<file path="src/rtl/inst_mem_matching_bridge.sv">
// Pairs instruction-memory returns with their in-order fetch addresses; flush drops in-flight returns. Optional PF: MIST1032ISA_INST_MATCHING_BRIDGE_PF_EN.
// Latency: request path combinational; matched return presented exactly 1 cycle after iMEM_VALID.
// Backpressure: oREQ_BUSY when DEPTH outstanding (drops included), memory locked or flushing; returns cannot be stalled.
module inst_mem_matching_bridge #(
    parameter int DEPTH   = 4,
    parameter int DEPTH_N = 2
) (
    input  logic        iCLOCK,
    input  logic        inRESET,
    input  logic        iFLUSH,
    input  logic        iREQ_VALID,
    input  logic [31:0] iREQ_ADDR,
    output logic        oREQ_BUSY,
    output logic        oMEM_REQ,
    input  logic        iMEM_LOCK,
    output logic [31:0] oMEM_ADDR,
    input  logic        iMEM_VALID,
    input  logic        iMEM_PAGEFAULT,
    input  logic [63:0] iMEM_DATA,
    output logic        oFULL,
    output logic        oVALID,
    output logic [31:0] oADDR,
    output logic [63:0] oDATA,
    output logic        oPAGEFAULT,
    output logic        oERROR
);

    logic [31:0]        addr_mem [DEPTH];
    logic [DEPTH_N-1:0] wr_ptr;
    logic [DEPTH_N-1:0] rd_ptr;
    logic [DEPTH_N:0]   count;
    logic [DEPTH_N:0]   drop_cnt;
    logic [DEPTH_N:0]   count_nxt;
    logic [DEPTH_N:0]   drop_nxt;
    logic [DEPTH_N+1:0] outstanding;
    logic               push;
    logic               pop;
    logic               drop_hit;
    logic               orphan;
    logic               consumed;
    logic               pf_in;

`ifdef MIST1032ISA_INST_MATCHING_BRIDGE_PF_EN
    assign pf_in = iMEM_PAGEFAULT;
`else
    logic unused_pf;
    assign unused_pf = iMEM_PAGEFAULT;
    assign pf_in     = 1'b0;
`endif

    // Dropped returns still occupy memory-side slots, so they count toward full.
    assign outstanding = {1'b0, count} + {1'b0, drop_cnt};
    assign oFULL       = (outstanding == (DEPTH_N+2)'(DEPTH));
    assign oREQ_BUSY   = oFULL | iMEM_LOCK | iFLUSH;
    assign oMEM_REQ    = iREQ_VALID & ~oREQ_BUSY;
    assign oMEM_ADDR   = iREQ_ADDR;

    assign push     = oMEM_REQ;
    assign drop_hit = iMEM_VALID && (drop_cnt != '0);
    assign pop      = iMEM_VALID && (drop_cnt == '0) && (count != '0);
    assign orphan   = iMEM_VALID && (drop_cnt == '0) && (count == '0);
    assign consumed = drop_hit | pop;

    always_comb begin
        count_nxt = count;
        drop_nxt  = drop_cnt;
        if (iFLUSH) begin
            // Everything still queued becomes a pending drop, minus a return absorbed this cycle.
            count_nxt = '0;
            drop_nxt  = drop_cnt + count - {{DEPTH_N{1'b0}}, consumed};
        end else begin
            count_nxt = count + {{DEPTH_N{1'b0}}, push} - {{DEPTH_N{1'b0}}, pop};
            drop_nxt  = drop_cnt - {{DEPTH_N{1'b0}}, drop_hit};
        end
    end

    always_ff @(posedge iCLOCK or negedge inRESET) begin
        if (!inRESET) begin
            wr_ptr   <= '0;
            rd_ptr   <= '0;
            count    <= '0;
            drop_cnt <= '0;
            for (int i = 0; i < DEPTH; i++) begin
                addr_mem[i] <= '0;
            end
        end else begin
            count    <= count_nxt;
            drop_cnt <= drop_nxt;
            if (push) begin
                addr_mem[wr_ptr] <= iREQ_ADDR;
                wr_ptr           <= wr_ptr + 1'b1;
            end
            if (iFLUSH) begin
                rd_ptr <= wr_ptr;
            end else if (pop) begin
                rd_ptr <= rd_ptr + 1'b1;
            end
        end
    end

    always_ff @(posedge iCLOCK or negedge inRESET) begin
        if (!inRESET) begin
            oVALID     <= 1'b0;
            oADDR      <= '0;
            oDATA      <= '0;
            oPAGEFAULT <= 1'b0;
            oERROR     <= 1'b0;
        end else begin
            oVALID <= pop & ~iFLUSH;
            if (pop && !iFLUSH) begin
                oADDR      <= addr_mem[rd_ptr];
                oDATA      <= iMEM_DATA;
                oPAGEFAULT <= pf_in;
            end
            if (orphan) begin
                oERROR <= 1'b1;
            end
        end
    end

endmodule

</file>
<file path="config.mk">
export PLATFORM = asap7
export DESIGN_NAME = inst_mem_matching_bridge
export DESIGN_NICKNAME = d
export VERILOG_FILES = /design/src/rtl/inst_mem_matching_bridge.sv
export SDC_FILE = /design/constraint.sdc
export NUM_CORES = 1
export LEC_CHECK = 0
export ABC_AREA = 1
export ABC_CLOCK_PERIOD_IN_PS = 812
export BUFFER_PORTS_ARGS = -buffer_cell BUFx3_ASAP7_75t_R
export CORE_ASPECT_RATIO = 1.25
export CORE_MARGIN = 2.5
export CORE_UTILIZATION = 45
export CORNER = WC
export DETAILED_ROUTE_END_ITERATION = 12
export GPL_TIMING_DRIVEN = 0
export PLACE_DENSITY = 0.72
export SYNTH_ARGS = -nofsm -noshare
export SYNTH_HDL_FRONTEND = slang
export SYNTH_SLANG_ARGS = --single-unit
</file>
<file path="constraint.sdc">
# times in ps, capacitances in fF
create_clock -name iCLOCK -period 812 [get_ports iCLOCK]
set_input_delay 40.6 -clock iCLOCK [delete_from_list [all_inputs] [get_ports iCLOCK]]
set_output_delay 40.6 -clock iCLOCK [all_outputs]
set_load 0.5 [all_outputs]
</file>
-- After elaboration in Yosys (flattened, before gate mapping)
Index checks and enable logic that the tools add are counted.
- register bits after elaboration: 236
- input bits: 103
- output and inout port bits: 134
- logic and storage cells: 55
- $add $sub $neg: 8
- order comparisons: 3
- eq/ne operators: 1
- muxes and demuxes: 10
- bitwise operators: 9
- reductions and logical operators: 12
- operator list (cell ; number):
    bitwise mux 128 bit ; 1
    two-way mux 32 bit ; 3
    binary-select mux 32 bit (select 2 bit) ; 1
    demux 32 bit (select 2 bit) ; 1
    subtractor 3 x 1 -> 3 bit ; 3
    greater-or-equal comparator 3 bit (second input constant) ; 2
    logical AND 1 bit ; 6
    zero test 3 bit ; 2
    two-way mux 3 bit ; 2
    inverter 2 -> 3 bit ; 2
    nonzero test 3 bit ; 2
    adder 2 x 1 -> 2 bit (second input constant) ; 2
    adder 3 x 3 -> 4 bit ; 1
    equality test 4 x 3 -> 1 bit (second input constant) ; 1
    two-way mux 2 bit ; 2
    adder 3 x 1 -> 3 bit ; 1
    adder 3 bit ; 1
    < comparator 3 x 1 -> 1 bit (second input constant) ; 1
    bitwise OR 1 bit ; 3
    bitwise AND 1 bit ; 2
    inverter 1 bit ; 2
    nonzero test 2 bit ; 1
    zero test 1 bit ; 1

-- Longest topological paths before layout
Gate-level depths: netlist of the first run.
- word-level depth: 9
- gate-level depth with buffers: 11
- mapped depth without buffers: 9

-- Least setup slack after synthesis of the first run
Ideal clock, no wire load.
- path kind: register to register
- from: register count[1]
- to: register count[2]
- setup time: 35.7 ps
- arrival time: 465.1 ps
- required time: 776.3 ps
- path slack: 311.2 ps
- cell stages (with the launch flop): 12
- buffers on the path: 2
- clock period less this slack: 500.8 ps
- cells stage by stage: DFFASRHQNx1 > BUFx3 > XOR2x2 > INVx1 > OAI21x1 > OAI21x1 > NOR2x2 > BUFx4f > NAND2x1 > FAx1 > XOR2x2 > NOR2x1
- longest elaborated chain between the ends: 9
- elaborated cells between the ends (all ways): 11
- those cells by class: 3 x add/sub; 1 x eq/ne; 1 x mux; 4 x bitwise; 2 x reduce/logical
- RTL lines (what ; RTL line ; RTL):
    start, declared ; 31 ; logic [DEPTH_N:0] count;
    start signal, assigned ; 87 ; count <= count_nxt;
    adder 3 x 3 -> 4 bit ; 52 ; assign outstanding = {1'b0, count} + {1'b0, drop_cnt};
    equality test 4 x 3 -> 1 bit ; 53 ; assign oFULL = (outstanding == (DEPTH_N+2)'(DEPTH));
    bitwise OR 1 bit (2 in series) ; 54 ; assign oREQ_BUSY = oFULL | iMEM_LOCK | iFLUSH;
    via oREQ_BUSY ; 13 ; output logic oREQ_BUSY,
    inverter 1 bit ; 55 ; assign oMEM_REQ = iREQ_VALID & ~oREQ_BUSY;
    bitwise AND 1 bit ; 55 ;
    adder 3 x 1 -> 3 bit ; 72 ; count_nxt = count + {{DEPTH_N{1'b0}}, push} - {{DEPTH_N{1'b0}}, pop};
    subtractor 3 x 1 -> 3 bit ; 72 ;
    two-way mux 3 bit ; 67 ; if (iFLUSH) begin
    via count_nxt[2] ; 33 ; logic [DEPTH_N:0] count_nxt;
The timed path passes the listed nets, and every way through them passes these cells.
A chain may end at the register's enable or synchronous reset.

-- Final worst setup path of the first run
- from: register count[1]
- to: output port oMEM_REQ
- longest elaborated chain between the ends: 6
- RTL lines (what ; RTL line ; RTL):
    adder 3 x 3 -> 4 bit ; 52 ;
    equality test 4 x 3 -> 1 bit ; 53 ;
    bitwise OR 1 bit (2 in series) ; 54 ;
    inverter 1 bit ; 55 ;
    bitwise AND 1 bit ; 55 ;
    end, declared ; 14 ; output logic oMEM_REQ,
Every way passes these cells.

==> load_flow_metrics.sql, run 1 <==
INSERT INTO impl_metrics (metric_group, metric, value, unit) VALUES
('outcome', 'status', 'completed', ''),
('min_path', 'timing.hold.worst_endpoint', 'oDATA[17]', ''),
('finish', 'areaGrowthSynthToFinish', '31.1', '%'),
('job', 'drv_cap', '0', ''),
('logic_synthesis', 'synth-warning-count', '1', ''),
('pwr', 'worst_vdd_rail_ir_drop', '2210', 'uV'),
('clocking', 'cts_tree', 'built', ''),
('timing', 'timing.final.setup_violations', '0', ''),
('drt', 'drt_pre_antenna_iters', '3', ''),
('place', 'post-dp-hpwl', '3.42', 'mm'),
('clocking', 'ctsHtreeMaxLevel', '1', ''),
('place', 'gpl_congestion', '0.578', ''),
('pwr', 'power.density_cell_area', '5680', 'nW/um2'),
('drt', 'antenna_violating_nets_post_route', '0', ''),
('timing', 'fin_skew', '11.0', 'ps'),
('die', 'coreArea', '398', 'um2'),
('die', 'start_util', '45.9', '%'),
('min_path', 'timing.hold.worst.start', 'iMEM_DATA[17]', ''),
('setup_path', 'crit_type', 'reg2out', ''),
('setup_path', 'timing.critical_path.max_delay_family', 'buffers and inverters', ''),
('timing', 'timing.final.crit_share', '77.9', '%'),
('logic_synthesis', 'gate_count_of_the_mapped_netlist', '1303', ''),
('finish', 'insertedDiodeCount', '0', ''),
('logic_synthesis', 'syn-mean-instance-area', '0.140', 'um2'),
('setup_path', 'cp.buffers_inverters', '5', ''),
('timing', 'timing.final.hold_violations', '0', ''),
('clocking', 'clock-sinks', '236', ''),
('setup_path', 'worst-r2r-setup-slack', '241', 'ps'),
('drt', 'drtIter0Drc', '231', ''),
('timing', 'fin_crit', '633', 'ps'),
('finish', 'finish.net_count', '2099', ''),
('die', 'io_pins', '237', ''),
('timing', 'timing.slew.headroom', '36.3', '%'),
('pwr', 'total_leakage_power', '2230', 'nW'),
('die', 'die_height', '27.5', 'um'),
('logic_synthesis', 'yosys.area.top_type', 'DFFASRHQNx1_ASAP7_75t_R', ''),
('place', 'place.detailed.instances', '1937', ''),
('die', 'design.die.area', '634', 'um2'),
('global_route', 'grt_use_total', '8.84', '%'),
('finish', 'commonest_non_fill_non_tap_cell_in_the_layout', 'BUFx2_ASAP7_75t_R', ''),
('min_path', 'holdPathStages', '4', ''),
('min_path', 'hp-class', 'in2reg', ''),
('clocking', 'post_cts.repair.setup_buffers', '0', ''),
('finish', 'layout.filler_cells', '2088', ''),
('setup_path', 'critPathArrivalTime', '592', 'ps'),
('clocking', 'tritoncts.num_buffers', '14', ''),
('setup_path', 'critPathSlowestCell', 'DFFASRHQNx1_ASAP7_75t_R', ''),
('clocking', 'worstSkewPairLatency', '118', 'ps'),
('timing', 'setup_slack', '179', 'ps'),
('place', 'numPortBuffers', '233', ''),
('logic_synthesis', 'area_share_of_the_leading_cell_type_in_the_synthesized_netlist', '48.9', '%'),
('global_route', 'grt_max_degree', '84', ''),
('clocking', 'clock_root_cell', 'BUFx8_ASAP7_75t_R', ''),
('global_route', 'grt_pass1_vias', '13200', ''),
('setup_path', 'max_stage_delay', '86', 'ps'),
('drt', 'route.detailed.vias_per_inst', '6.43', ''),
('drt', 'route.detailed.drc', '0', ''),
('logic_synthesis', 'mappedNetlistArea', '183', 'um2'),
('setup_path', 'critical_path_required', '771', 'ps'),
('pwr', 'report.power.total', '1.36', 'mW'),
('drt', 'dr_total_vias', '13900', ''),
('setup_path', 'worstPathCellList', 'BUFx3 -> XOR2x2 -> INVx1 -> OAI21x1 -> OAI21x1 -> NOR2x2 -> BUFx4f -> BUFx4f -> BUFx3', ''),
('setup_path', 'startpoint_type', 'flip-flop', ''),
('place', 'dp_worst_setup_slack', '243', 'ps'),
('timing', 'worst-slew-pin-transition', '204', 'ps'),
('logic_synthesis', 'area_contributors_post_synth', 'DFFASRHQNx1_ASAP7_75t_R (49%), AO21x1_ASAP7_75t_R (14%), NAND2x1_ASAP7_75t_R (9.4%), OAI21x1_ASAP7_75t_R (6.5%), NAND3x1_ASAP7_75t_R (5.6%)', ''),
('logic_synthesis', 'postSynthRegisterBits', '236', ''),
('global_route', 'grt_first_pass_wirelength', '7.31', 'mm'),
('clocking', 'clockBufferDepth', '3', ''),
('setup_path', 'r2r_cells', '9', ''),
('timing', 'achievable-frequency', '1580', 'MHz');
tightest hold or removal path, delay by kind of cell:
| family | cells | cell delay (ps) |
|---|---|---|
| AOI/OAI and AO/OA | 1 | 31 |
| buffers and inverters | 3 | 74 |
cells by family after synthesis:
family / Yosys count / share of synthesized area [%]
AOI/OAI and AO/OA: 402 / 21.0
xor gates and xnor gates: 9 / 0.789
adders and majority gates: 2 / 0.223
buffers and inverters: 304 / 9.67
DFF: 236 / 48.9
other: 2 / 0.0478
and+or+nand+nor: 348 / 19.3
Yosys cell counts:
library cell	instances
AO21x1_ASAP7_75t_R	290
INVx1_ASAP7_75t_R	181
NAND3x1_ASAP7_75t_R	64
XOR2x2_ASAP7_75t_R	8
FAx1_ASAP7_75t_R	2
NOR3x1_ASAP7_75t_R	1
AND2x2_ASAP7_75t_R	6
AND4x1_ASAP7_75t_R	1
AO221x1_ASAP7_75t_R	1
NOR2x1_ASAP7_75t_R	73
BUFx2_ASAP7_75t_R	97
TIEHIx1_ASAP7_75t_R	1
TIELOx1_ASAP7_75t_R	1
AND3x1_ASAP7_75t_R	4
OA21x2_ASAP7_75t_R	2
AO22x1_ASAP7_75t_R	1
OA211x2_ASAP7_75t_R	2
BUFx6f_ASAP7_75t_R	6
BUFx4_ASAP7_75t_R	1
XNOR2x2_ASAP7_75t_R	1
NAND2x1_ASAP7_75t_R	196
BUFx4f_ASAP7_75t_R	2
BUFx3_ASAP7_75t_R	17
NAND2x2_ASAP7_75t_R	1
DFFASRHQNx1_ASAP7_75t_R	236
AOI22x1_ASAP7_75t_R	1
NOR2x2_ASAP7_75t_R	1
AOI21x1_ASAP7_75t_R	3
OR3x1_ASAP7_75t_R	1
OAI21x1_ASAP7_75t_R	102
worst max-delay path by stage:
stage | from | to | cells after the start
final | count[1] | oMEM_REQ | 9
after CTS | count[1] | oMEM_REQ | 9
after global placement | inRESET | oDATA[54] | 1
after floorplan | count[1] | count[2] | 11
after detailed placement | count[2] | oADDR[20] | 8
after global routing | count[1] | oMEM_REQ | 9
per-layer routing:
layer	global-route usage [%]	vias up	wire length [um]
M1	-	5230	-
M2	20.0	7646	1730
M3	18.8	934	2370
M4	2.18	114	536
M5	1.80	2	146
M6	0	0	0
M7	0	-	0
report_power, final:
group / leakage [nW] / switching [mW] / internal (mW)
Sequential: 599 / 0.0805 / 0.460
Clock: 111 / 0.0939 / 0.0998
Combinational: 1520 / 0.312 / 0.314
stage by stage:
step	area, um2	utilization, %
floorplan	193	-
global placement	218	54.8
detailed placement	219	55.1
CTS	240	60.2
global route	240	60.2
finish	240	60.2
registers in the layout (all words and copies together), names as in the netlist:
register	cells
oVALID	1
oERROR	1
rd_ptr	2
oDATA	64
addr_mem	128
oADDR	32
count	3
wr_ptr	2
drop_cnt	3
cell type report:
cell class | count | area [um2] | area share [%]
timing repair buffer | 440 | 36.5 | 15.2
clock inverter | 6 | 0.496 | 0.207
clock buffer | 18 | 4.83 | 2.01
inverter | 181 | 7.92 | 3.30
tap | 164 | 4.78 | 2.00
multi-input combinational | 761 | 75.6 | 31.6
buffer | 123 | 9.77 | 4.08
tie | 237 | 10.4 | 4.32
sequential | 236 | 89.5 | 37.3
Power figures use the tool's default switching activity.
==> inputs of run 2 (changes only) <==
Settings changed: ABC_CLOCK_PERIOD_IN_PS 812 to 590.
Clock period 812 ps to 590 ps, I/O delays scaled along.
==> load_flow_metrics.sql, run 2 (synthesis results as in run 1) <==
INSERT INTO impl_metrics (metric_group, metric, value, unit) VALUES
('die', 'io_pins', '237', ''),
('drt', 'route.detailed.vias_per_inst', '6.39', ''),
('finish', 'largest_registers', 'addr_mem (128), oDATA (64), oADDR (32)', ''),
('timing', 'worst-slew-pin-transition', '189', 'ps'),
('drt', 'drt_pre_antenna_iters', '4', ''),
('drt', 'm4WireLength', '570', 'um'),
('clocking', 'clock-sinks', '236', ''),
('setup_path', 'worstReg2RegStart', 'count[0]', ''),
('clocking', 'ctsHtreeMaxLevel', '1', ''),
('outcome', 'status', 'completed', ''),
('clocking', 'cts_tree', 'built', ''),
('clocking', 'clock_root_cell', 'BUFx8_ASAP7_75t_R', ''),
('timing', 'holdWs', '1.30', 'ps'),
('drt', 'route.m3.wl', '2.44', 'mm'),
('timing', 'fin_crit', '556', 'ps'),
('setup_path', 'critical_path.endpoint_type', 'output port', ''),
('global_route', 'grt_use_total', '9.09', '%'),
('drt', 'antenna_violating_nets_post_route', '0', ''),
('timing', 'timing.slew.headroom', '41.1', '%'),
('setup_path', 'crit_fanout', '19', ''),
('place', 'place.detailed.instances', '1937', ''),
('setup_path', 'critPathArrivalTime', '526', 'ps'),
('clocking', 'worstSkewPairLatency', '118', 'ps'),
('finish', 'postLayoutCoreUtil', '61.4', '%'),
('finish', 'insertedDiodeCount', '0', ''),
('drt', 'routedWlPerCell', '2.20', 'um'),
('place', 'numPortBuffers', '233', ''),
('global_route', 'grt_max_degree', '84', ''),
('min_path', 'hp-class', 'in2reg', ''),
('finish', 'areaGrowthSynthToFinish', '33.7', '%'),
('global_route', 'grt_first_pass_wirelength', '7.52', 'mm'),
('finish', 'largest_reg_by_ff_count', 'addr_mem', ''),
('die', 'die_height', '27.5', 'um'),
('timing', 'timing.final.crit_share', '94.2', '%'),
('setup_path', 'cp.buffers_inverters', '4', ''),
('die', 'design.die.area', '634', 'um2'),
('timing', 'rsz0062_at_grt', 'no', ''),
('pwr', 'total_leakage_power', '2290', 'nW'),
('finish', 'final_cell_mix', 'BUFx2_ASAP7_75t_R (367), AO21x1_ASAP7_75t_R (290), BUFx3_ASAP7_75t_R (250)', ''),
('global_route', 'grt_remaining_overflow', '0', ''),
('setup_path', 'startpoint_type', 'flip-flop', ''),
('drt', 'detail_route.wirelength', '4.91', 'mm'),
('clocking', 'clockBufferDepth', '3', ''),
('setup_path', 'max_stage_delay', '86', 'ps'),
('setup_path', 'timing.critical_path.max_delay_family', 'buffers and inverters', ''),
('setup_path', 'critical_path_required', '561', 'ps'),
('drt', 'drtIter0Drc', '269', ''),
('global_route', 'grt_pass1_vias', '13500', ''),
('pwr', 'power.density_cell_area', '7890', 'nW/um2'),
('place', 'post-dp-hpwl', '3.42', 'mm'),
('pwr', 'worst_vdd_rail_ir_drop', '3090', 'uV'),
('die', 'die_span_x', '23.0', 'um'),
('die', 'start_util', '45.9', '%'),
('setup_path', 'crit_type', 'reg2out', ''),
('finish', 'largest_register_ffs', '128', ''),
('drt', 'wire_length_the_detailed_router_placed_on_m2', '1.73', 'mm'),
('clocking', 'tritoncts.num_buffers', '14', ''),
('drt', 'dr_total_vias', '14300', ''),
('setup_path', 'startpoint', 'count[1]', ''),
('timing', 'timing.setup.tns', '0', 'ps'),
('setup_path', 'worstPathCellList', 'BUFx3 -> XOR2x2 -> INVx1 -> OAI21x1 -> OAI21x1 -> NOR2x2 -> BUFx4f -> BUFx3', ''),
('die', 'placement_rows', '82', ''),
('job', 'drv_cap', '0', ''),
('timing', 'timing.final.setup_violations', '0', ''),
('timing', 'timing.final.hold_violations', '0', ''),
('drt', 'route.detailed.drc', '0', ''),
('finish', 'layout.area.seq', '89.5', 'um2'),
('finish', 'commonest_non_fill_non_tap_cell_in_the_layout', 'BUFx2_ASAP7_75t_R', ''),
('die', 'coreArea', '398', 'um2'),
('timing', 'achievable-frequency', '1800', 'MHz'),
('setup_path', 'critPathSlowestCell', 'DFFASRHQNx1_ASAP7_75t_R', ''),
('timing', 'slew_viol_final', '0', ''),
('finish', 'finish.net_count', '2164', ''),
('finish', 'layout.filler_cells', '2048', ''),
('finish', 'area_of_the_multi_input_gates', '75.6', 'um2'),
('clocking', 'clk_pin_slew', '28', 'ps'),
('place', 'gpl_congestion', '0.578', ''),
('finish', 'instances_no_fill', '2231', ''),
('min_path', 'timing.hold.worst.start', 'iREQ_ADDR[18]', ''),
('timing', 'fin_skew', '11.3', 'ps'),
('finish', 'proportion_of_layout_cells_with_a_drive_suffix_above_1', '32.6', '%');
-- run 2: cell count changes in the layout (fill, tap and decap cells not counted) --
cell,before,now
BUFx2_ASAP7_75t_R,302,367
BUFx3_ASAP7_75t_R,249,250
BUFx4f_ASAP7_75t_R,2,1
-- run 2: metal layers --
metal	up-vias	track usage [%]	part of all wire, %
M1	5360	-	-
M2	7815	20.1	35
M3	955	19.4	50
M4	132	2.54	12
M5	2	2.06	3.4
M6	0	0	0
M7	-	0	0
-- run 2: final timing paths --
path	end	slack (ps)	depth (start not counted)
max	oMEM_REQ	34	8
max reg2reg	oDATA[5]	35	9
min	addr_mem[114]	1	5
max in group asynchronous	oADDR[29]	489	5
min reg2reg	oADDR[29]	81	1
min in group asynchronous	addr_mem[83]	10	5
-- run 2: area by class of cell --
class                      count  area share (%)
timing repair buffer         506            16.9
inverter                     181            3.24
buffer                       122            3.95
clock buffer                  18            1.97
tie                          237            4.24
sequential                   236            36.6
multi-input combinational    761            30.9
tap                          164            1.96
clock inverter                 6           0.203
-- run 2: per-stage QoR --
stage	setup slack (ps)	power, mW	area [um2]
floorplan	89.2	1.35	193
global placement	31.0	1.58	218
detailed placement	20.6	1.59	219
CTS	5.86	1.93	244
global route	9.68	2.00	244
finish	34.4	1.93	244
-- run 2: repair_timing --
item / in CTS / in global routing
endpoints found under the setup margin: 1 / 67
setup buffers: 2 / 2
endpoints found under the hold margin: 276 / 0
cloned: 0 / 0
hold buffers: 267 / 0
pin swaps: 2 / 0
-- run 2: tightest hold or removal path, delay by kind of cell --
family	cells	cell delay (ps)
buf+inv	3	83
simple gates	2	33
-- run 2: power breakdown --
group | total [mW] | internal [mW] | switching (mW)
combinational | 0.916 | 0.470 | 0.444
clock | 0.267 | 0.137 | 0.129
sequential | 0.745 | 0.633 | 0.111
==> inputs of run 3 (changes only) <==
Settings changed: BUFFER_PORTS_ARGS -buffer_cell BUFx3_ASAP7_75t_R to -buffer_cell BUFx2_ASAP7_75t_R.
==> load_flow_metrics.sql, run 3 (synthesis results as in run 1) <==
INSERT INTO impl_metrics (metric_group, metric, value, unit) VALUES
('die', 'placement_rows', '82', ''),
('finish', 'proportion_of_layout_cells_with_a_drive_suffix_above_1', '32.6', '%'),
('timing', 'setup_slack', '31.1', 'ps'),
('place', 'dp_worst_setup_slack', '23.1', 'ps'),
('global_route', 'grt_max_degree', '67', ''),
('die', 'start_util', '45.9', '%'),
('drt', 'antenna_violating_nets_post_route', '0', ''),
('clocking', 'clockBufferDepth', '3', ''),
('job', 'drv_cap', '0', ''),
('setup_path', 'critical_path_required', '676', 'ps'),
('drt', 'drt_pre_antenna_iters', '3', ''),
('finish', 'areaGrowthSynthToFinish', '32.2', '%'),
('setup_path', 'critPathArrivalTime', '645', 'ps'),
('timing', 'timing.final.hold_violations', '0', ''),
('setup_path', 'most_frequent_cell_on_the_critical_path', 'BUFx2_ASAP7_75t_R', ''),
('die', 'coreArea', '398', 'um2'),
('place', 'post-dp-hpwl', '3.45', 'mm'),
('finish', 'largest_registers', 'addr_mem (128), oDATA (64), oADDR (32)', ''),
('setup_path', 'critical_path.endpoint_type', 'flip-flop', ''),
('pwr', 'power.density_cell_area', '7900', 'nW/um2'),
('finish', 'instances_no_fill', '2232', ''),
('pwr', 'total_leakage_power', '2190', 'nW'),
('drt', 'route.detailed.drc', '0', ''),
('setup_path', 'crit_type', 'reg2reg', ''),
('drt', 'dr_total_vias', '14400', ''),
('clocking', 'cts_tree', 'built', ''),
('clocking', 'tritoncts.num_buffers', '15', ''),
('setup_path', 'critPathSlowestCell', 'DFFASRHQNx1_ASAP7_75t_R', ''),
('die', 'io_pins', '237', ''),
('clocking', 'clk_pin_slew', '24', 'ps'),
('die', 'die_span_x', '23.0', 'um'),
('timing', 'timing.final.crit_share', '94.7', '%'),
('setup_path', 'crit_fanout', '10', ''),
('clocking', 'worstSkewPairLatency', '123', 'ps'),
('setup_path', 'startpoint_type', 'flip-flop', ''),
('die', 'design.die.area', '634', 'um2'),
('drt', 'route.detailed.vias_per_inst', '6.43', ''),
('pwr', 'worst_vdd_rail_ir_drop', '3930', 'uV'),
('global_route', 'grt_first_pass_wirelength', '7.48', 'mm'),
('finish', 'commonest_non_fill_non_tap_cell_in_the_layout', 'BUFx2_ASAP7_75t_R', ''),
('place', 'gpl_congestion', '0.580', ''),
('timing', 'rsz0062_at_grt', 'no', ''),
('setup_path', 'max_stage_delay', '125', 'ps'),
('timing', 'achievable-frequency', '1790', 'MHz'),
('timing', 'worst-slew-pin-transition', '149', 'ps'),
('place', 'numPortBuffers', '233', ''),
('timing', 'timing.slew.headroom', '53.3', '%'),
('drt', 'drtIter0Drc', '256', ''),
('timing', 'slew_viol_final', '0', ''),
('finish', 'largest_register_ffs', '128', ''),
('timing', 'timing.final.setup_violations', '0', ''),
('finish', 'largest_reg_by_ff_count', 'addr_mem', ''),
('finish', 'insertedDiodeCount', '0', ''),
('timing', 'fin_skew', '14.1', 'ps'),
('setup_path', 'worstPathCellList', 'AND3x1 -> INVx1 -> NAND2x1 -> NOR2x1 -> BUFx2 -> BUFx3 -> BUFx2 -> AO21x1 -> BUFx2', ''),
('finish', 'layout.filler_cells', '2025', ''),
('global_route', 'grt_pass1_vias', '13600', ''),
('place', 'place.detailed.instances', '1938', ''),
('drt', 'routedWlPerCell', '2.20', 'um'),
('finish', 'final_cell_mix', 'BUFx2_ASAP7_75t_R (598), AO21x1_ASAP7_75t_R (290), DFFASRHQNx1_ASAP7_75t_R (236), TIEHIx1_ASAP7_75t_R (236), NAND2x1_ASAP7_75t_R (196)', ''),
('global_route', 'grt_remaining_overflow', '0', ''),
('clocking', 'ctsHtreeMaxLevel', '1', ''),
('timing', 'fin_crit', '559', 'ps'),
('die', 'die_height', '27.5', 'um'),
('global_route', 'grt_use_total', '9.07', '%'),
('clocking', 'clock-sinks', '236', ''),
('min_path', 'hp-class', 'in2async', ''),
('clocking', 'clock_root_cell', 'BUFx8_ASAP7_75t_R', ''),
('outcome', 'status', 'completed', ''),
('finish', 'finish.net_count', '2164', ''),
('drt', 'detail_route.wirelength', '4.92', 'mm');
-- run 3: cell types whose count changed in the layout (fill, tap and decap cells not counted), sizes merged --
cell,before,now
CKINVDC,0,1
-- run 3: final timing paths --
check / cells past startpoint / endpoint / slack, ps / start
setup / recovery: 9 / oDATA[61] / 31 / count[2]
hold / removal: 5 / addr_mem[111] / 2 / inRESET
setup reg to reg: 9 / oDATA[61] / 31 / count[2]
hold reg to reg: 1 / oADDR[6] / 81 / oADDR[6]
max in group asynchronous: 7 / oDATA[52] / 397 / inRESET
min in group iCLOCK: 5 / addr_mem[50] / 2 / iREQ_ADDR[18]
-- run 3: area by class of cell --
cell class,instances,area (um2),area share [%]
buffer,122,9.67,4.00
clock buffer,19,4.90,2.03
clock inverter,7,0.991,0.410
inverter,181,7.92,3.27
multi-input combinational,761,75.6,31.3
sequential,236,89.5,37.0
tap,164,4.78,1.98
tie,237,10.4,4.29
timing repair buffer,505,38.1,15.8
-- run 3: timing repair --
| action | CTS | global route |
|---|---|---|
| pin swaps | 2 | 0 |
| hold buffers | 267 | 0 |
| setup buffers | 2 | 0 |
| setup endpoints to repair | 1 | 60 |
| endpoints found under the hold margin | 288 | 0 |
-- run 3: where the power goes --
group	internal [mW]	switching, mW
registers	0.633	0.111
logic	0.441	0.444
clock network	0.142	0.137
-- run 3: routing by layer --
layer	GRT usage, %	wire (um)
M3	19.6	2480
M6	0	0
M2	19.7	1710
M7	0	0
M4	2.59	553
M5	2.10	173
-- run 3: metrics by stage --
stage | utilization [%] | power [mW] | cell area, um2 | hold slack (ps) | TNS, ps
4_1_cts | 60.8 | 1.91 | 242 | 0.324 | 0
2_1_floorplan | - | 1.35 | 193 | 1.25 | 0
6_report | 60.7 | 1.91 | 242 | 2.28 | 0
3_3_place_gp | 54.0 | 1.55 | 215 | 65.7 | -44716
3_5_place_dp | 54.3 | 1.56 | 216 | 52.0 | 0
5_1_grt | 60.7 | 1.98 | 242 | 2.02 | 0
-- run 3: worst max-delay path: cells and delay by family (launching register included) --
kind / cells / cell delay (ps)
AND/OR/NAND/NOR: 3 / 125
buffers and inverters: 5 / 227
AO/OA/AOI/OAI: 1 / 43
flip-flops: 1 / 125
